### src/rtl/cic3_sample_fifo.sv
// Capture stage behind the CIC3 decimator: detects comb-clock updates, drops the start-up
// transient, converts to a saturated signed sample and buffers it in a show-ahead FIFO.
module cic3_sample_fifo #(
    parameter int unsigned DECIMATION_FACTOR = 256,
    parameter int unsigned CLOCK_WIDTH       = $clog2(DECIMATION_FACTOR),
    parameter int unsigned NUMBITS           = 3*CLOCK_WIDTH+1,
    parameter int unsigned OUT_WIDTH         = 16,
    parameter int unsigned FIFO_DEPTH        = 8,
    parameter int unsigned SETTLE_SAMPLES    = 3
) (
    input  logic                          clk,
    input  logic                          reset_n,
    input  logic                          enable,
    input  logic                          divided_clk,
    input  logic [NUMBITS-1:0]            cic_in,
    input  logic                          rd_en,
    input  logic                          clear_overflow,
    output logic [OUT_WIDTH-1:0]          rd_data,
    output logic                          rd_valid,
    output logic [$clog2(FIFO_DEPTH):0]   fifo_count,
    output logic                          overflow
);

    localparam int unsigned PTR_W = $clog2(FIFO_DEPTH);
    localparam int unsigned CNT_W = PTR_W + 1;
    localparam int unsigned SET_W = $clog2(SETTLE_SAMPLES + 1);
    localparam int unsigned SHIFT = NUMBITS - 1 - OUT_WIDTH;
    localparam int unsigned C_W   = NUMBITS + 1;
    localparam logic [C_W-1:0] MIDSCALE = C_W'(1) << (NUMBITS - 2);
    localparam logic [C_W-1:0] SAT_MAX  = C_W'((1 << (OUT_WIDTH - 1)) - 1);

    typedef enum logic [1:0] {IDLE, SETTLE, RUN} state_t;

    state_t                state, state_nxt;
    logic [SET_W-1:0]      settle_cnt, settle_nxt;
    logic                  div_q1, div_q2, cap_strobe;
    logic                  wr_req, flush, pop, push, drop, full;
    logic [PTR_W-1:0]      wr_ptr, rd_ptr, rd_ptr_nxt;
    logic [CNT_W-1:0]      count_nxt;
    logic signed [C_W-1:0] conv_c, conv_s;
    logic [OUT_WIDTH-1:0]  sample;
    logic [OUT_WIDTH-1:0]  mem [FIFO_DEPTH];

    // Rising-edge detect on the comb clock, delayed one more cycle so the comb output settles
    always_ff @(posedge clk or negedge reset_n) begin
        if (!reset_n) begin
            div_q1     <= 1'b0;
            div_q2     <= 1'b0;
            cap_strobe <= 1'b0;
        end else begin
            div_q1     <= divided_clk;
            div_q2     <= div_q1;
            cap_strobe <= div_q1 & ~div_q2;
        end
    end

    // Offset-binary to two's complement, floor shift, clamp the single positive full-scale code
    always_comb begin
        conv_c = $signed({1'b0, cic_in}) - $signed(MIDSCALE);
        conv_s = conv_c >>> SHIFT;
        if (conv_s > $signed(SAT_MAX)) begin
            sample = SAT_MAX[OUT_WIDTH-1:0];
        end else begin
            sample = conv_s[OUT_WIDTH-1:0];
        end
    end

    always_ff @(posedge clk or negedge reset_n) begin
        if (!reset_n) begin
            state      <= IDLE;
            settle_cnt <= '0;
        end else begin
            state      <= state_nxt;
            settle_cnt <= settle_nxt;
        end
    end

    always_comb begin
        state_nxt  = state;
        settle_nxt = settle_cnt;
        wr_req     = 1'b0;
        flush      = 1'b0;
        if (!enable) begin
            state_nxt = IDLE;
            flush     = 1'b1;
        end else begin
            case (state)
                IDLE: begin
                    state_nxt  = SETTLE;
                    settle_nxt = '0;
                end
                SETTLE: begin
                    if (cap_strobe) begin
                        settle_nxt = settle_cnt + SET_W'(1);
                        if (settle_cnt == SET_W'(SETTLE_SAMPLES - 1)) begin
                            state_nxt = RUN;
                        end
                    end
                end
                RUN:     wr_req    = cap_strobe;
                default: state_nxt = IDLE;
            endcase
        end
    end

    // A write on a full FIFO is accepted only when a pop frees the slot on the same edge
    always_comb begin
        full       = (fifo_count == CNT_W'(FIFO_DEPTH));
        pop        = rd_en & rd_valid;
        push       = wr_req & (~full | pop);
        drop       = wr_req & full & ~pop;
        rd_ptr_nxt = pop ? rd_ptr + PTR_W'(1) : rd_ptr;
        count_nxt  = fifo_count + CNT_W'(push) - CNT_W'(pop);
    end

    always_ff @(posedge clk) begin
        if (push) begin
            mem[wr_ptr] <= sample;
        end
    end

    // rd_data is registered and tracks the next head; it holds when the FIFO goes empty
    always_ff @(posedge clk or negedge reset_n) begin
        if (!reset_n) begin
            wr_ptr     <= '0;
            rd_ptr     <= '0;
            fifo_count <= '0;
            rd_valid   <= 1'b0;
            rd_data    <= '0;
            overflow   <= 1'b0;
        end else begin
            overflow <= drop | (overflow & ~clear_overflow);
            if (flush) begin
                wr_ptr     <= '0;
                rd_ptr     <= '0;
                fifo_count <= '0;
                rd_valid   <= 1'b0;
            end else begin
                if (push) begin
                    wr_ptr <= wr_ptr + PTR_W'(1);
                end
                rd_ptr     <= rd_ptr_nxt;
                fifo_count <= count_nxt;
                rd_valid   <= (count_nxt != '0);
                if (count_nxt != '0) begin
                    rd_data <= (push && (wr_ptr == rd_ptr_nxt)) ? sample : mem[rd_ptr_nxt];
                end
            end
        end
    end

endmodule
### config.mk
export PLATFORM = asap7
export DESIGN_NAME = cic3_sample_fifo
export DESIGN_NICKNAME = d
export VERILOG_FILES = /design/src/rtl/cic3_sample_fifo.sv
export SDC_FILE = /design/constraint.sdc
export NUM_CORES = 1
export LEC_CHECK = 0
export BUFFER_PORTS_ARGS = -buffer_cell BUFx4_ASAP7_75t_R
export CAP_MARGIN = 20
export CORE_MARGIN = 1
export CORE_UTILIZATION = 55
export CORNER = WC
export CTS_CLUSTER_SIZE = 20
export DETAILED_ROUTE_END_ITERATION = 16
export PLACE_DENSITY = 0.75
export SYNTH_ARGS = -nofsm -noshare
export SYNTH_HDL_FRONTEND = slang
export SYNTH_SLANG_ARGS = --single-unit
### constraint.sdc
# times in ps, capacitances in fF
create_clock -name clk -period 1140 [get_ports clk]
set_input_delay 171 -clock clk [delete_from_list [all_inputs] [get_ports clk]]
set_output_delay 171 -clock clk [all_outputs]
set_load 2 [all_outputs]
Word level (Yosys, flattened, before mapping)
Memories as Yosys holds them, arrays and structs flattened. A register that Yosys moved wholly into a read port is not among the register bits.
Cells that the tools add are included.
{"block": "totals", "ff_bits": 19, "elab_cells": 63, "output_inout_bits": 22, "in_bits": 31, "n_memories": 1, "ram_bits": 128}
{"memory": "mem", "words": 8, "word_bits": 16, "rd": 1, "rd_ports_with_merged_regs": 1, "wr": 1, "line": "42", "source": "logic [OUT_WIDTH-1:0] mem [FIFO_DEPTH];"}
{"block": "op_classes", "n_bitwise": 12, "order_cmp": 1, "eq_ne": 9, "n_addsub": 6, "n_mux": 17, "n_reduce_logical": 7}
{"op": "subtractor 25 x 24 -> 26 bit (second input constant)", "count": 1}
{"op": "greater-than comparator 18 x 16 -> 1 bit (second input constant)", "count": 1}
{"op": "two-way mux 16 bit", "count": 1}
{"op": "two-way mux 3 bit", "count": 4}
{"op": "two-way mux 2 bit", "count": 4}
{"op": "adder 3 x 1 -> 3 bit (second input constant)", "count": 2}
{"op": "AND 1 bit", "count": 6}
{"op": "!= test 3 bit (second input constant)", "count": 2}
{"op": "case mux 2 bit (3 select lines)", "count": 1}
{"op": "AND reduction 3 bit", "count": 2}
{"op": "two-way mux 1 bit", "count": 5}
{"op": "adder 4 x 1 -> 4 bit", "count": 1}
{"op": "== test 2 bit (second input constant)", "count": 2}
{"op": "== test 4 bit (second input constant)", "count": 1}
{"op": "two-way mux 4 bit", "count": 1}
{"op": "!= test 2 bit (second input constant)", "count": 2}
{"op": "NOT 1 bit", "count": 4}
{"op": "case mux 2 bit (2 select lines)", "count": 1}
{"op": "nonzero test 4 bit", "count": 1}
{"op": "subtractor 4 x 1 -> 4 bit", "count": 1}
{"op": "adder 2 x 1 -> 2 bit (second input constant)", "count": 1}
{"op": "== test 2 x 1 -> 1 bit (second input constant)", "count": 1}
{"op": "zero test 2 bit", "count": 1}
{"op": "!= test 2 x 1 -> 1 bit (second input constant)", "count": 1}
{"op": "other kinds (4)", "count": 5}

Depth between registers and ports, before layout
{"block": "logic_depth", "word_depth": 8, "ltp_mapped": 15, "depth_no_buf": 12}

Worst setup path before layout
No wires, ideal clock.
{"block": "synth_path", "path_kind": "input-to-reg", "start": "input enable", "end": "register rd_data[0] (read register of mem)", "t_arrival_ps": 777.2, "setup_time_ps": 34.6, "path_stages": 14, "required_time_ps": 1105.4, "path_slack_ps": 328.2, "path_cell_list": "BUFx6f INVx3 OR4x1 NAND2x1 OAI21x1 AND2x2 FAx1 INVx1 OR3x1 AO32x1 OA31x2 NOR3x2 BUFx12f OA31x2"}
{"block": "synth_between", "elab_chain_cells": 6}
{"element": "start: declaration", "line": "13", "source": "input logic enable,"}
{"element": "two-way mux 1 bit", "line": "83", "source": "if (!enable) begin"}
{"element": "AND 1 bit", "line": "110", "source": "push = wr_req & (~full | pop);"}
{"element": "adder 4 x 1 -> 4 bit", "line": "113", "source": "count_nxt = fifo_count + CNT_W'(push) - CNT_W'(pop);"}
{"element": "subtractor 4 x 1 -> 4 bit", "line": "113"}
{"element": "nonzero test 4 bit", "line": "145", "source": "if (count_nxt != '0) begin"}
{"element": "AND reduction 2 bit (no source line) *"}
{"element": "end: declaration", "line": "18", "source": "output logic [OUT_WIDTH-1:0] rd_data,"}
Mark *: on every way between the ends. The rest lies on a longest branch, timed or not.
A chain may end at the register's enable or synchronous reset.

Worst setup path after layout
{"block": "layout_path", "start": "register rd_valid", "end": "register rd_data[5] (read register of mem)"}
{"block": "layout_between", "elab_chain_cells": 7, "elab_cells_between_ends": 8, "classes_between": "add/sub: 2; mux: 1; bitwise: 3; reduce/logical: 2"}
{"element": "start: declaration", "line": "19", "source": "output logic rd_valid,"}
{"element": "start signal: assignment", "line": "144", "source": "rd_valid <= (count_nxt != '0);"}
{"element": "AND 1 bit *", "line": "109", "source": "pop = rd_en & rd_valid;"}
{"element": "OR 1 bit", "line": "110"}
{"element": "AND 1 bit", "line": "110"}
{"element": "adder 4 x 1 -> 4 bit", "line": "113"}
{"element": "subtractor 4 x 1 -> 4 bit", "line": "113"}
{"element": "nonzero test 4 bit", "line": "145"}
{"element": "AND reduction 2 bit (no source line)"}
Marks and branches as above.

==> results.md <==
Outcome:
- The flow ran to the end, and the final reports show no timing, DRC or antenna violations.

Hold path:
- In this run the worst hold path is classified as in2reg.
- The hold path startpoint is divided_clk.

Layout:
- Measured on the finished design, the core utilization comes to 60.0%.
- At the end of the flow, the number of nets in the layout was 1012.
- Of the cells placed in the final design, the portion with a size suffix greater than 1 is 33.8%.
- The number of diodes added for antenna fixing is 0.
- The area growth from synthesis to layout is 6.37%.

Timing:
- The actual transition at the worst max-transition pin is 268 ps.
- Setup repair after global routing left no endpoint under its margin.
- The final-report hold violation count is 0.
- Based on the critical path, the design can be clocked at up to 1190 MHz.
- The final max-slew violation count came to 0.
- The relative slew slack is 16.2%.
- The summed negative setup slack over all endpoints is 0 ps.
- Dividing the final minimum period by the clock period gives 73.8%.
- Setup violations remaining at the end of the flow were counted as 0.
- The worst clock skew on the final layout is 8.62 ps.
- The worst path needs 841 ps of the cycle, external delays included.

Worst setup path:
- The critical path in this run is classified as reg2reg.
- The worst setup path is captured at a flop.
- The first element of the critical path is rd_valid.
- The origin of the critical flop-to-flop path is rd_valid.
- At the worst endpoint, the required time is 1234 ps.
- The maximum fanout along the worst path is 17.
- STA classifies the critical path startpoint as a flop.
- The data arrival time of the worst path is 935 ps.

Clock tree:
- The count of instances resized after the clock tree is built is 0.
- The CTS tree is done.
- After clock tree synthesis, the setup repair step added 0 buffers.
- The clock passes through at most 2 buffers.
- The CTS H-tree depth is 4.
- TritonCTS created 17 clock buffers.
- For this design, the CTS-stage hold fixing added 0 buffers.
- Clock tree synthesis selected as its root buffer the cell BUFx4_ASAP7_75t_R.
- The clock slew seen by the registers of the worst setup and hold paths is 26 ps.
- CTS saw 163 sinks.
- For the worst-skew pair, the clock arrives at the later sink with an insertion delay of 127 ps.

Drt:
- The routed layout has 8322 vias.
- Wires add up to 2300 µm.
- The violation count after the first detailed-routing iteration is 190.
- The length of the first detailed-routing pass in iterations is 4.
- The routed length per instance is 2.09 µm.
- After detailed routing, the wire length on M2 is 988 µm.
- Detailed routing placed a total of 1060 µm of wire on M3.
- The remaining antenna violation count after routing is 0.
- Dividing the detail-routed via count by the number of cells gives 7.54.
- The highest metal layer carrying signal wires in the routed design is M5.
- The total M4 wirelength after detailed routing is 230 µm.
- The count of unresolved DRC violations after routing is 0.

Synthesis:
- For this run, the number of Yosys warnings is 1.
- The sequential cell area fraction in the yosys report is 39.9%.
- The summed instance area of the synthesized netlist is 127 µm².
- Among all flip-flop cells after synthesis, the most frequent one is DFFHQNx1_ASAP7_75t_R.
- A synthesized cell averages 0.131 µm².
- After technology mapping, the gate count stands at 964.
- In this run, synthesis produced a sequential element count of 163.
- The synthesized netlist contains 42 unique library cells.
- The share of synthesized registers carrying an async set or reset is 21.5%.

Floorplan:
- The die boundary width is 17.2 µm.
- The die covers 295 µm².
- The placeable core area is 225 µm².
- The floorplan has 55 rows.
- During I/O placement, the number of pins put on the boundary was 53.
- The floorplan step set the die height to 17.2 µm.
- For this configuration, the core starts out at a cell density of 56.4%.

Global routing:
- The first-pass GRT wire length is 3660 µm.
- The maximum number of pins on one net before global-route repair is 77.
- The number of global-route vias before repair is 7212.
- The overflow left after global routing is 0.
- Global routing used 9.59% of the available tracks.

Placement:
- The placed wire-length estimate is 1460 µm.
- At the end of routability-driven placement, the weighted congestion stood at 0.556.
- During placement, the flow inserted port buffers numbering 44.

Power and ir drop:
- The power per unit of standard cell area is 2870 nW/µm².
- The worst voltage drop across the vdd grid is 1440 µV.
- The overall power is 0.000386 W.
- Summed over all cells, the static leakage comes to 1550 nW.

Run:
- Across the run, the number of max-cap violations was 0.
==> cell type report <==
| cell class | instances | area, µm² |
|---|---|---|
| Clock inverter | 13 | 2.20 |
| Tap cell | 110 | 3.21 |
| Clock buffer | 19 | 3.92 |
| Timing Repair Buffer | 55 | 5.38 |
| Inverter | 118 | 5.25 |
| Multi-Input combinational cell | 590 | 62.7 |
| Tie cell | 35 | 1.53 |
| Fill cell | 1110 | 89.8 |
| Sequential cell | 163 | 50.6 |
==> cells in the final DEF (no fill, tap or decap), types with 2 or more instances in the layout <==
cell type,netlist,final
XNOR2x2_ASAP7_75t_R,6,6
OA211x2_ASAP7_75t_R,5,5
OR4x1_ASAP7_75t_R,21,21
AO33x2_ASAP7_75t_R,32,32
OA31x2_ASAP7_75t_R,18,18
AND2x2_ASAP7_75t_R,8,8
DFFHQNx1_ASAP7_75t_R,128,128
NOR2x1_ASAP7_75t_R,20,20
INVx6_ASAP7_75t_R,0,4
INVx1_ASAP7_75t_R,114,114
INVx5_ASAP7_75t_R,0,2
NOR3x2_ASAP7_75t_R,2,2
AO21x1_ASAP7_75t_R,7,7
OR2x2_ASAP7_75t_R,19,19
INVx2_ASAP7_75t_R,2,2
NAND3x1_ASAP7_75t_R,2,2
AND4x1_ASAP7_75t_R,3,3
BUFx4_ASAP7_75t_R,0,45
BUFx3_ASAP7_75t_R,25,3
XOR2x2_ASAP7_75t_R,2,2
TIEHIx1_ASAP7_75t_R,1,35
AND3x2_ASAP7_75t_R,2,2
OR3x1_ASAP7_75t_R,74,74
AND3x1_ASAP7_75t_R,10,10
INVx3_ASAP7_75t_R,2,5
OA21x2_ASAP7_75t_R,146,146
BUFx10_ASAP7_75t_R,0,16
CKINVDCx5p33_ASAP7_75t_R,0,2
NAND2x1_ASAP7_75t_R,134,134
DFFASRHQNx1_ASAP7_75t_R,35,35
OAI21x1_ASAP7_75t_R,66,66
BUFx2_ASAP7_75t_R,56,7
AO31x2_ASAP7_75t_R,2,2
==> logic make-up after synthesis <==
family,Yosys count,synth area share (%)
simple gates,300,21.7
flops,163,39.9
xor+xnor,8,1.01
compound gates,281,26.5
buf+inv,210,10.6
fa+ha+maj,1,0.161
other cells,1,0.0345
==> critical path: stages (launching register included) <==
cell                     delay [ps]
DFFASRHQNx1_ASAP7_75t_R         143
INVx3_ASAP7_75t_R                56
AO211x2_ASAP7_75t_R              70
NAND2x1_ASAP7_75t_R              24
OAI21x1_ASAP7_75t_R              25
AND2x2_ASAP7_75t_R               38
FAx1_ASAP7_75t_R                 94
INVx1_ASAP7_75t_R                33
OR3x1_ASAP7_75t_R                46
AO32x1_ASAP7_75t_R               48
OA31x2_ASAP7_75t_R               71
NOR3x2_ASAP7_75t_R               79
OA31x2_ASAP7_75t_R               74
==> per-stage QoR <==
| step | setup WS (ps) | instances | area, µm² | hold slack [ps] |
|---|---|---|---|---|
| CTS | 301 | 1103 | 135 | 54.1 |
| global placement | 222 | 1071 | 129 | 72.0 |
| floorplan | 328 | 998 | 128 | 69.9 |
| detailed placement | 215 | 1071 | 129 | 72.9 |
| finish | 299 | 1103 | 135 | 56.4 |
| global route | 268 | 1103 | 135 | 47.5 |
==> worst paths after layout <==
kind                                 endpoint  slack, ps  depth (start not counted)
worst min register to register         div_q2         72                          1
worst max register to register     rd_data[5]        299                         12
max in group asynchronous       fifo_count[0]       1024                          1
min in group asynchronous         rd_data[14]         61                          1
worst min-delay path                   div_q1         56                          1
worst max-delay path               rd_data[5]        299                         12
==> flip-flops by register name, indices dropped and copies added (netlist names), 2 cells and up <==
register and cells:
fifo_count 4, state 2, mem 128, rd_ptr 3, settle_cnt 2, rd_data 16, wr_ptr 3
==> cell usage after synthesis, types with 5 or more instances <==
cell type / instances / area [µm²]
AND2x2_ASAP7_75t_R: 8 / 0.700
AND3x1_ASAP7_75t_R: 10 / 0.875
AO21x1_ASAP7_75t_R: 7 / 0.612
AO33x2_ASAP7_75t_R: 32 / 4.67
BUFx2_ASAP7_75t_R: 56 / 4.08
BUFx3_ASAP7_75t_R: 25 / 2.19
BUFx6f_ASAP7_75t_R: 5 / 0.729
DFFASRHQNx1_ASAP7_75t_R: 35 / 13.3
DFFHQNx1_ASAP7_75t_R: 128 / 37.3
INVx1_ASAP7_75t_R: 114 / 4.99
NAND2x1_ASAP7_75t_R: 134 / 11.7
NOR2x1_ASAP7_75t_R: 20 / 1.75
OA211x2_ASAP7_75t_R: 5 / 0.583
OA21x2_ASAP7_75t_R: 146 / 14.9
OA31x2_ASAP7_75t_R: 18 / 3.94
OAI21x1_ASAP7_75t_R: 66 / 7.70
OR2x2_ASAP7_75t_R: 19 / 1.66
OR3x1_ASAP7_75t_R: 74 / 6.47
OR4x1_ASAP7_75t_R: 21 / 2.14
XNOR2x2_ASAP7_75t_R: 6 / 0.962
==> routing by layer <==
| metal | vias up | GRT usage (%) |
|---|---|---|
| M6 | 0 | 0 |
| M7 | - | 0 |
| M5 | 0 | 1.87 |
| M1 | 3242 | - |
| M3 | 427 | 17.8 |
| M2 | 4622 | 24.9 |
| M4 | 31 | 2.45 |
==> report_power, final <==
part	switching, W	internal (W)	leakage, nW
registers	0.00000849	0.000141	512
logic	0.0000614	0.0000541	936
clock network	0.0000567	0.0000627	106
total	0.000127	0.000258	1550
Note: power is estimated with default switching activity, not from simulation.
